File: config.mk
export PLATFORM = asap7
export DESIGN_NAME = bht_ctrl
export DESIGN_NICKNAME = d
export VERILOG_FILES = /design/src/rtl/bht_ctrl.sv
export SDC_FILE = /design/constraint.sdc
export NUM_CORES = 1
export LEC_CHECK = 0
export BUFFER_PORTS_ARGS = -buffer_cell BUFx2_ASAP7_75t_R
export CORE_MARGIN = 1
export CORE_UTILIZATION = 60
export CORNER = TC
export DETAILED_ROUTE_END_ITERATION = 8
export HOLD_SLACK_MARGIN = 2.0
export PLACE_DENSITY = 0.83
export SLEW_MARGIN = 15
export SYNTH_ARGS = -nofsm -noshare
export SYNTH_HDL_FRONTEND = slang
export SYNTH_SLANG_ARGS = --single-unit
File: constraint.sdc
# times in ps, capacitances in fF
create_clock -name clk -period 960 [get_ports clk]
set_clock_uncertainty 15 [all_clocks]
set_input_delay 48 -clock clk [delete_from_list [all_inputs] [get_ports clk]]
set_output_delay 48 -clock clk [all_outputs]
set_load 2 [all_outputs]
File: src/rtl/bht_ctrl.sv
// bht_ctrl: branch history table of 2-bit saturating counters with init sweep and branch statistics
module bht_ctrl #(
    parameter int         INDEX_BITS = 6,
    parameter logic [1:0] INIT_VAL   = 2'b01
) (
    input  logic        clk,
    input  logic        rstn,
    input  logic        clear,
    input  logic        lookup_valid,
    input  logic [31:0] lookup_pc,
    output logic        predict_valid,
    output logic        predict,
    output logic        ready,
    input  logic        update_valid,
    input  logic [31:0] update_pc,
    input  logic        update_taken,
    input  logic        update_mispredict,
    output logic [31:0] branch_cnt,
    output logic [31:0] miss_cnt
);
    localparam int N = 1 << INDEX_BITS;
    typedef enum logic {INIT, RUN} state_t;
    state_t state, state_nxt;
    logic [INDEX_BITS-1:0] init_idx, init_idx_nxt, lidx, uidx;
    logic [1:0] tbl [N];
    logic [1:0] ucur, unew, lcur;
    logic upd_en, lk_en;
    logic unused_pc_bits;
    assign unused_pc_bits = ^{lookup_pc[31:INDEX_BITS+2], lookup_pc[1:0], update_pc[31:INDEX_BITS+2], update_pc[1:0]};
    assign lidx   = lookup_pc[INDEX_BITS+1:2];
    assign uidx   = update_pc[INDEX_BITS+1:2];
    assign ready  = (state == RUN);
    assign lk_en  = lookup_valid & ready;
    assign upd_en = update_valid & ready & ~clear;
    assign ucur   = tbl[uidx];
    assign unew   = update_taken ? (&ucur ? ucur : ucur + 2'd1) : (~|ucur ? ucur : ucur - 2'd1);
    // write-first: a same-index update this cycle is visible to the lookup
    assign lcur   = (upd_en && uidx == lidx) ? unew : tbl[lidx];
    always_comb begin
        state_nxt    = state;
        init_idx_nxt = init_idx;
        if (clear) begin
            state_nxt    = INIT;
            init_idx_nxt = '0;
        end else if (state == INIT) begin
            init_idx_nxt = init_idx + 1'b1;
            state_nxt    = &init_idx ? RUN : INIT;
        end
    end
    always_ff @(posedge clk or negedge rstn) begin
        if (!rstn) begin
            state         <= INIT;
            init_idx      <= '0;
            predict_valid <= 1'b0;
            predict       <= 1'b0;
            branch_cnt    <= '0;
            miss_cnt      <= '0;
        end else begin
            state         <= state_nxt;
            init_idx      <= init_idx_nxt;
            predict_valid <= lk_en;
            predict       <= lk_en & lcur[1];
            branch_cnt    <= branch_cnt + 32'(ready & update_valid);
            miss_cnt      <= miss_cnt + 32'(ready & update_valid & update_mispredict);
        end
    end
    // table has no reset; the sweep defines its contents
    always_ff @(posedge clk) begin
        if (state == INIT)
            tbl[init_idx] <= INIT_VAL;
        else if (upd_en)
            tbl[uidx] <= unew;
    end
endmodule

# Word level (Yosys, flattened, before mapping)
# Memories as Yosys holds them, arrays and structs flattened.
# Cells that the tools add are included.
# word_totals
register_bits,73
mem_bits_rw,128
input_bits,71
out_inout_bits,67
mem_count,1
# op_classes
add_sub_neg,5
eq_ne,2
n_mux,16
bitwise,7
n_reduce_logical,5
# mem_list
memory,words,width,rd,rd_ports_with_merged_regs,write_ports,line_no,text
tbl,64,2,2,0,1,25,logic [1:0] tbl [N];
# op_table
operator,n
32-bit by 1-bit adder with 32-bit output,1
32-bit adder,1
6-bit 2-to-1 mux,3
2-bit 2-to-1 mux,5
1-bit 2-to-1 mux,8
6-bit by 1-bit adder with 6-bit output (second input constant),1
1-bit bitwise AND,6
6-bit == test,1
6-bit AND reduction,1
2-bit OR reduction,2
2-bit by 1-bit adder with 2-bit output (second input constant),1
2-bit inequality test (second input constant),1
2-bit AND reduction,1
2-bit by 1-bit subtractor with 2-bit output (second input constant),1
1-bit logical AND,1
1-bit inverter,1

# Logic depth before layout (Yosys ltp)
# Gate-level depths: netlist of run 1.
# depth
word_depth,7
ltp_mapped,12

# Worst setup path before layout of run 1
# Ideal clock, no wire load.
# synth_path
path_type,flip-flop to flip-flop
start,"register state, in the netlist ready"
end,register branch_cnt[21]
setup_time_ps,26.8
t_arrival_ps,418.7
slack_ps,499.5
stages_incl_launch_ff,8
path_buffers,0
cell_sequence,DFFASRHQNx1 -> OR4x1 -> OR4x1 -> OR5x1 -> OR5x1 -> OR2x2 -> OR5x1 -> XNOR2x1
# synth_between
elab_chain_len,2
# synth_lines
element,line_no,text
start: declaration,23,"state_t state, state_nxt;"
start signal: assignment,59,state <= state_nxt;
1-bit bitwise AND,63,branch_cnt <= branch_cnt + 32'(ready & update_valid);
32-bit adder,63,
end signal: assignment,63,
end: declaration,18,"output logic [31:0] branch_cnt,"
# Every way passes these cells.
# A chain may end at the register's enable or synchronous reset.

# Worst setup path in the final report of run 1
# layout_path
start,"register state, in the netlist ready"
end,memory tbl[19][0]
# layout_between
elab_chain_len,7
elab_cells_between_ends,10
# layout_lines
element,line_no,text
1-bit bitwise AND (2 in series),34,assign upd_en = update_valid & ready & ~clear;
1-bit 2-to-1 mux,71,else if (upd_en)
1-bit 2-to-1 mux,69,if (state == INIT)
1-bit 2-to-1 mux (not written as such),72,tbl[uidx] <= unew;
2-bit OR reduction (no line),n/a,
2-bit 2-to-1 mux (no line) (tied with other cells),n/a,
end: declaration,25,
# Parallel ways exist; a longest one is shown, timed or not.

==> results.ini, run 1 <==
[yosys]
netlist_instances = 1347
synthDistinctLibCells = 32
syn_area_per_cell_um2 = 0.126
ys_seq_elements = 201
seq_area_frac_synth_pct = 38.4
ys_warn_count = 1
syn_area_um2 = 169
synth-main-ff-cell = DFFHQNx1
async_flop_share_pct = 36.3

[critical_path]
r2r_slack_ps = 412
crit_path_end_kind = flip-flop
crit_fanout = 99
required_ps = 1036
critical_path_class = flip-flop to flip-flop
cp-start-kind = flip-flop
crit_arrival_ps = 624

[sta]
setup_viol = 0
min_period_ps = 548
slew_viol_final = 0
fin_crit_sh_pct = 57.1
clock.fmax_ghz = 1.83
timing.hold.ws_ps = 6.76
hold_viol_final = 0
tns_ps = 0
rsz0062_at_grt = false
fin_ws_ps = 412
tightest_slew_ps = 243
slew_headroom_pct = 24.1

[global_route]
grt_max_degree = 100
grt_pass1_vias = 11000
grt_pass1_wl_um = 5470
grt_use_total_pct = 11.8
gr-total-overflow = 0

[detailed_routing]
drt_wl_total_um = 3500
drt-m2-wl_um = 1230
drc_errors = 0
drtAntennaViolNets = 0
firstDrtPassIters = 4
drt_iter0_markers = 364
num_vias = 12300
m4_length_um = 403
route.detailed.wl_per_inst_um = 2.18
viasPerCell = 7.66
m3_length_um = 1770

[pwr]
clockPowerShare_pct = 41.4
seq_power_share_pct = 44.5
switching_share_pct = 26.8
power_leakage_nw = 154
peakVddDrop_v = 0.00112
cellPowerDensity_nw_per_um2 = 2960
switchingPower_mw = 0.147
p_int_mw = 0.402
combPwrFrac_pct = 14.1
p_total_mw = 0.549

[clock_network]
clk_latency_ps = 102
htreeDepth = 1
root_buffer = BUFx4
cts_tree = done
clkSlewWorstSetupHoldPaths_ps = 17
numCtsBuffers = 26
clock_sinks = 201
postCtsSetupBuffers = 0
cts.path.max_buffers = 3

[floorplanning]
start_util_pct = 61.4
num_rows = 61
dieArea_um2 = 353
design.core.area_um2 = 276
die_height_um = 18.8
fp.dieW_um = 18.8
io_pins = 138

[flow_run]
drv_cap = 0

[place]
dp_cells = 1548
place_congestion = 0.587
hpwl_um = 2260
dp_slack_ps = 374
port-buffer-count = 85
placed_area_um2 = 177

[final_layout]
layout_common_cells = 176 x INVx1, 165 x NAND2x1, 128 x DFFHQNx1
nets = 1541
final_cells = 1609
drive_above_1_share_pct = 33.3
area_growth_pct = 9.45
fin_util_pct = 67.2
final_common_cell = INVx1
final_cell_area_um2 = 185
n_antenna_cell = 0
fillers = 1438

[hold_path]
hp-class = input port to flip-flop

[outcome]
status = completed

-- cell type report --
type / instances / area [um2] / area share [%]
clock buffers: 43 / 6.74 / 3.63
clock inverters: 2 / 0.671 / 0.362
tie cells: 73 / 3.19 / 1.72
repair buffers: 108 / 8.11 / 4.37
multi-input cells: 883 / 90.3 / 48.7
well taps: 122 / 3.56 / 1.92
flip-flops and latches: 201 / 65.0 / 35.1
inverters: 177 / 7.76 / 4.18
-- cell usage after synthesis, types with 2 or more instances --
| cell | count | share of area [%] |
|---|---|---|
| INVx1 | 176 | 4.5 |
| NAND2x1 | 165 | 8.5 |
| DFFHQNx1 | 128 | 22 |
| BUFx2 | 84 | 3.6 |
| OA211x2 | 84 | 5.8 |
| AND3x1 | 81 | 4.2 |
| DFFASRHQNx1 | 73 | 16 |
| AO21x1 | 72 | 3.7 |
| OA21x2 | 68 | 4.1 |
| OR3x1 | 66 | 3.4 |
| NOR2x1 | 63 | 3.3 |
| XNOR2x2 | 61 | 5.8 |
| AND2x2 | 50 | 2.6 |
| OR2x2 | 40 | 2.1 |
| OA22x2 | 32 | 2.8 |
| AO22x1 | 29 | 2.2 |
| OR4x1 | 24 | 1.4 |
| OAI21x1 | 14 | 0.96 |
| OR5x1 | 11 | 0.76 |
| AOI21x1 | 9 | 0.62 |
| AND4x1 | 5 | 0.30 |
| MAJx2 | 2 | 0.15 |
-- registers in the layout, indices dropped and copies added, names as in the netlist --
name,cells
ready,1
init_idx,6
tbl,128
branch_cnt,32
predict,1
predict_valid,1
miss_cnt,32
-- worst paths after layout --
check | cells past startpoint | start | endpoint
min in group asynchronous | 4 | rstn | branch_cnt[23]
max | 9 | ready | tbl[19][0]
max reg2reg | 9 | ready | tbl[19][0]
min reg2reg | 2 | tbl[41][0] | tbl[41][0]
min | 5 | lookup_valid | predict_valid
max in group asynchronous | 4 | rstn | miss_cnt[14]
-- routing by layer --
metal	vias up	share of wire (%)	track usage (%)
M1	4673	-	-
M2	6735	35	28.1
M3	796	50	25.0
M4	113	12	1.96
M5	0	3.0	2.57
M6	0	0	0
M7	-	0	0
-- cells by family (layout without fill, tap and decap cells) --
| kind of cell | Yosys count | in the layout | share of synthesized area (%) |
|---|---|---|---|
| buffers and inverters | 262 | 330 | 8.25 |
| AO/OA/AOI/OAI | 313 | 313 | 20.7 |
| other | 1 | 73 | 0.0258 |
| flip-flops | 201 | 201 | 38.4 |
| adder cells (fa/ha/maj) | 2 | 2 | 0.155 |
| XOR/XNOR | 63 | 63 | 5.98 |
| AND/OR/NAND/NOR | 505 | 505 | 26.5 |
-- power by group through the flow --
stage	Sequential, mW	Clock [mW]	Combinational [mW]
after floorplan	0.249	0	0.0612
after detailed placement	0.251	0	0.0756
after global routing	0.244	0.236	0.0806
final	0.244	0.227	0.0774
after CTS	0.244	0.228	0.0767
after global placement	0.250	0	0.0751
-- worst max-delay path, cell delays in order (launching register included) --
cell	delay, ps
DFFASRHQNx1	85
INVx1	57
AND3x1	40
BUFx6f	66
AND2x2	46
AOI21x1	18
OR3x1	72
OR4x1	62
OR2x2	30
OA21x2	24
-- what timing repair did --
| action | 4_1_cts | 5_1_grt |
|---|---|---|
| hold buffers | 16 | 0 |
| endpoints found under the hold margin | 87 | 0 |
| gates resized for setup | 0 | 0 |
No activity file was read; power rests on OpenSTA's default activity.
==> run 2, diff against run 1 <==
- clock period: 960 -> 560 ps (I/O delays scaled with it)
==> results.ini, run 2 (synthesis results as in run 1) <==
[outcome]
status = completed  ; unchanged

[final_layout]
drive_above_1_share_pct = 34.1  ; was 33.3%
final_cell_area_um2 = 186  ; was 185 um2
n_antenna_cell = 0  ; unchanged
largest-register = tbl  ; unchanged
area_growth_pct = 9.70  ; was 9.45%
fin_util_pct = 67.4  ; was 67.2%
largest_reg_flops = 128  ; unchanged
layout_common_cells = 176 x INVx1, 165 x NAND2x1, 128 x DFFHQNx1  ; unchanged
final_common_cell = INVx1  ; unchanged
reg_top3 = tbl: 128 flops, branch_cnt: 32 flops, miss_cnt: 32 flops  ; unchanged
final_cells = 1628  ; was 1609
nets = 1561  ; was 1541

[pwr]
cellPowerDensity_nw_per_um2 = 4810  ; was 2960 nW/um2
p_int_mw = 0.651  ; was 0.402 mW
p_total_mw = 0.893  ; was 0.549 mW
switchingPower_mw = 0.242  ; was 0.147 mW
combPwrFrac_pct = 15.3  ; was 14.1%
seq_power_share_pct = 46.9  ; was 44.5%
power_leakage_nw = 155  ; was 154 nW
switching_share_pct = 27.1  ; was 26.8%
clockPowerShare_pct = 37.8  ; was 41.4%
peakVddDrop_v = 0.00186  ; was 0.00112 V

[detailed_routing]
route.detailed.wl_per_inst_um = 2.15  ; was 2.18 um
viasPerCell = 7.59  ; was 7.66
num_vias = 12400  ; was 12300
firstDrtPassIters = 4  ; unchanged
drtAntennaViolNets = 0  ; unchanged
drt-m2-wl_um = 1230  ; about the same
drt_wl_total_um = 3500  ; about the same
m4_length_um = 410  ; was 403 um
drc_errors = 0  ; unchanged
drt_iter0_markers = 328  ; was 364
m3_length_um = 1740  ; was 1770 um

[critical_path]
critical_path_class = flip-flop to flip-flop  ; unchanged
timing.rr.end = branch_cnt[21]  ; was tbl[19][0]
cp-start-kind = flip-flop  ; unchanged
crit_fanout = 7  ; was 99
reg2reg_from = ready  ; unchanged
r2r_slack_ps = 68  ; was 412 ps
crit_path_end_kind = flip-flop  ; unchanged
critPathCapture = branch_cnt[21]  ; was tbl[19][0]
crit_arrival_ps = 554  ; was 624 ps
required_ps = 622  ; was 1036 ps
r2r_cells = 7  ; was 9
setup.worst_path.start = ready  ; unchanged

[place]
dp_cells = 1559  ; was 1548
dp_slack_ps = 70.9  ; was 374 ps
hpwl_um = 2350  ; was 2260 um
placed_area_um2 = 178  ; was 177 um2
port-buffer-count = 85  ; unchanged
place_congestion = 0.580  ; was 0.587

[floorplanning]
fp.dieW_um = 18.8  ; unchanged
num_rows = 61  ; unchanged
dieArea_um2 = 353  ; unchanged
start_util_pct = 61.4  ; unchanged
io_pins = 138  ; unchanged
die_height_um = 18.8  ; unchanged
design.core.area_um2 = 276  ; unchanged

[sta]
timing.hold.ws_ps = 10.0  ; was 6.76 ps
fin_crit_sh_pct = 87.9  ; was 57.1%
slew_headroom_pct = 30.1  ; was 24.1%
fin_ws_ps = 67.6  ; was 412 ps
slew_viol_final = 0  ; unchanged
clock.fmax_ghz = 2.03  ; was 1.83 GHz
hold_viol_final = 0  ; unchanged
setup_viol = 0  ; unchanged
tns_ps = 0  ; unchanged
min_period_ps = 492  ; was 548 ps
tightest_slew_ps = 224  ; was 243 ps
rsz0062_at_grt = false  ; unchanged

[global_route]
gr-total-overflow = 0  ; unchanged
grt_pass1_vias = 11100  ; was 11000
grt_use_total_pct = 11.9  ; was 11.8%
grt_max_degree = 93  ; was 100
grt_pass1_wl_um = 5480  ; was 5470 um

[flow_run]
drv_cap = 0  ; unchanged

[clock_network]
cts_tree = done  ; unchanged
htreeDepth = 1  ; unchanged
clk_latency_ps = 99  ; was 102 ps
clock_sinks = 201  ; unchanged
cts_hold_buf = 24  ; was 16
clkSlewWorstSetupHoldPaths_ps = 16  ; was 17 ps
postCtsSetupBuffers = 0  ; unchanged
cts_resized = 0  ; unchanged
root_buffer = BUFx4  ; unchanged
cts.path.max_buffers = 3  ; unchanged
numCtsBuffers = 25  ; was 26

[hold_path]
hp-class = input port to flip-flop  ; unchanged
min-delay-start = update_taken  ; was lookup_valid

-- run 2: worst max-delay path, cell delays in order, from the launching register on --
cell and delay, ps:
DFFASRHQNx1 85, OR4x1 60, OR4x1 56, OR5x1 66, OR5x1 73, OR2x2 42, OR5x1 54, XNOR2x1 16
-- run 2: worst min path at each step --
stage	end	slack, ps	depth (start not counted)
CTS	branch_cnt[0]	2	5
floorplan	branch_cnt[0]	-8	0
global placement	ready	31	2
global route	tbl[10][0]	6	4
finish	tbl[14][0]	10	4
detailed placement	ready	32	2
-- run 2: final cells by class --
type	instances	area, um2
Sequential cell	201	65.0
Clock buffer	42	5.77
Inverter	177	7.76
Multi-Input combinational cell	883	90.3
Timing Repair Buffer	129	10.1
Clock inverter	1	0.0729
Fill cell	1434	89.9
Tie cell	73	3.19
Tap cell	122	3.56
-- run 2: power groups by stage --
stage / Sequential [mW] / Clock [mW] / Combinational (mW)
finish: 0.418 / 0.338 / 0.137
global route: 0.419 / 0.354 / 0.142
CTS: 0.419 / 0.339 / 0.135
detailed placement: 0.429 / 0 / 0.133
global placement: 0.429 / 0 / 0.131
floorplan: 0.427 / 0 / 0.105
-- run 2: per-layer routing --
layer,part of all wire [%],vias to the layer above,global-route usage [%]
M7,0,-,0
M6,0,0,0
M5,3.2,0,2.87
M4,12,110,1.36
M3,50,943,25.3
M2,35,6599,28.5
M1,-,4712,-
==> run 3, diff against run 2 <==
- RECOVER_POWER: default -> 50
==> results.ini, run 3 (synthesis results as in run 1) <==
[floorplanning]
dieArea_um2 = 353  ; unchanged
start_util_pct = 61.4  ; unchanged
die_height_um = 18.8  ; unchanged
io_pins = 138  ; unchanged
num_rows = 61  ; unchanged
fp.dieW_um = 18.8  ; unchanged
design.core.area_um2 = 276  ; unchanged

[detailed_routing]
num_vias = 12400  ; about the same
firstDrtPassIters = 4  ; unchanged
m4_length_um = 410  ; unchanged
m3_length_um = 1740  ; unchanged
drc_errors = 0  ; unchanged
route.detailed.wl_per_inst_um = 2.15  ; unchanged
drtAntennaViolNets = 0  ; unchanged
drt_wl_total_um = 3500  ; unchanged
viasPerCell = 7.60  ; was 7.59
drt_iter0_markers = 328  ; unchanged
drt-m2-wl_um = 1230  ; unchanged

[sta]
tightest_slew_ps = 224  ; about the same
min_period_ps = 492  ; about the same
clock.fmax_ghz = 2.03  ; about the same
tns_ps = 0  ; unchanged
setup_viol = 0  ; unchanged
slew_headroom_pct = 30.1  ; about the same
fin_crit_sh_pct = 87.9  ; about the same
rsz0062_at_grt = false  ; unchanged
slew_viol_final = 0  ; unchanged
hold_viol_final = 0  ; unchanged

[place]
port-buffer-count = 85  ; unchanged
hpwl_um = 2350  ; unchanged
dp_cells = 1559  ; unchanged
place_congestion = 0.580  ; unchanged

[flow_run]
drv_cap = 0  ; unchanged

[critical_path]
critical_path_class = flip-flop to flip-flop  ; unchanged
crit_fanout = 7  ; unchanged
cp-start-kind = flip-flop  ; unchanged
required_ps = 622  ; about the same
path_cells = OR4x1 -> OR4x1 -> OR5x1 -> OR5x1 -> OR2x2 -> OR5x1 -> XNOR2x1  ; unchanged
r2r_slack_ps = 68  ; about the same
crit_arrival_ps = 554  ; about the same
max_stage_delay_ps = 85  ; about the same
critPathMostFrequentCell = OR5x1  ; unchanged
slowest_stage = DFFASRHQNx1  ; unchanged
crit_path_end_kind = flip-flop  ; unchanged

[global_route]
grt_pass1_vias = 11100  ; unchanged
gr-total-overflow = 0  ; unchanged
grt_max_degree = 93  ; unchanged
grt_pass1_wl_um = 5480  ; unchanged
grt_use_total_pct = 11.9  ; unchanged

[final_layout]
final_common_cell = INVx1  ; unchanged
n_antenna_cell = 0  ; unchanged
layout_common_cells = 176 x INVx1, 165 x NAND2x1, 128 x DFFHQNx1  ; unchanged
drive_above_1_share_pct = 34.1  ; unchanged
final_cells = 1628  ; unchanged
fillers = 1436  ; was 1434
area_growth_pct = 9.69  ; was 9.70%
reg_top3 = tbl: 128 flops, branch_cnt: 32 flops, miss_cnt: 32 flops  ; unchanged
largest_reg_flops = 128  ; unchanged
largest-register = tbl  ; unchanged
nets = 1561  ; unchanged

[clock_network]
numCtsBuffers = 25  ; unchanged
root_buffer = BUFx4  ; unchanged
htreeDepth = 1  ; unchanged
postCtsSetupBuffers = 0  ; unchanged
cts.path.max_buffers = 3  ; unchanged
clock_sinks = 201  ; unchanged
clk_latency_ps = 99  ; about the same
cts_tree = done  ; unchanged
clkSlewWorstSetupHoldPaths_ps = 16  ; about the same

[pwr]
cellPowerDensity_nw_per_um2 = 4810  ; about the same
peakVddDrop_v = 0.00186  ; unchanged
power_leakage_nw = 155  ; about the same

[outcome]
status = completed  ; unchanged

[hold_path]
hp-class = input port to flip-flop  ; unchanged

run 3: changes by cell type in the layout (fill, tap and decap cells not counted):
cell / before / now
BUFx2: 119 / 121
BUFx3: 13 / 11
run 3: per-layer routing:
metal,global-route usage (%),part of all wire (%)
M7,0,0
M6,0,0
M5,2.87,3.2
M4,1.36,12
M3,25.3,50
M2,28.5,35
run 3: where the power goes:
part,switching [mW],internal [mW],leakage (nW)
registers,0.0133,0.405,40.3
logic,0.0781,0.0585,107
clock network,0.150,0.187,7.49
run 3: layout make-up:
type,count,area (um2),share of cell area [%]
inverter,177,7.76,4.18
clock inverter,1,0.0729,0.0392
clock buffer,42,5.77,3.11
tap,122,3.56,1.92
tie,73,3.19,1.72
multi-input combinational,883,90.3,48.6
timing repair buffer,129,10.1,5.42
sequential,201,65.0,35.0
run 3: timing repair:
item	CTS	global route
hold buffers	24	2
setup endpoints to repair	0	0
endpoints found under the hold margin	80	2
gates resized for setup	0	0
run 3: metrics by stage:
stage	hold WS, ps	util [%]	power [mW]	setup WS [ps]	area, um2
detailed placement	31.6	64.6	0.562	70.9	178
finish	10.0	67.4	0.893	67.7	186
CTS	2.33	67.3	0.893	72.4	186
global route	6.36	67.4	0.915	53.9	186
floorplan	-8.16	-	0.532	99.5	172
global placement	31.4	64.6	0.561	76.5	178
run 3: critical path: cells and delay by family (launching register included):
kind / cells / cell delay (ps)
simple gates: 6 / 353
xor+xnor: 1 / 16
flops: 1 / 85
run 3: worst paths after layout:
kind | startpoint | endpoint | cells past startpoint
max in group asynchronous | rstn | predict_valid | 6
min | update_taken | tbl[14][0] | 4
min reg2reg | tbl[42][0] | tbl[42][0] | 2
max reg2reg | ready | branch_cnt[21] | 7
max | ready | branch_cnt[21] | 7
min in group asynchronous | rstn | miss_cnt[14] | 7
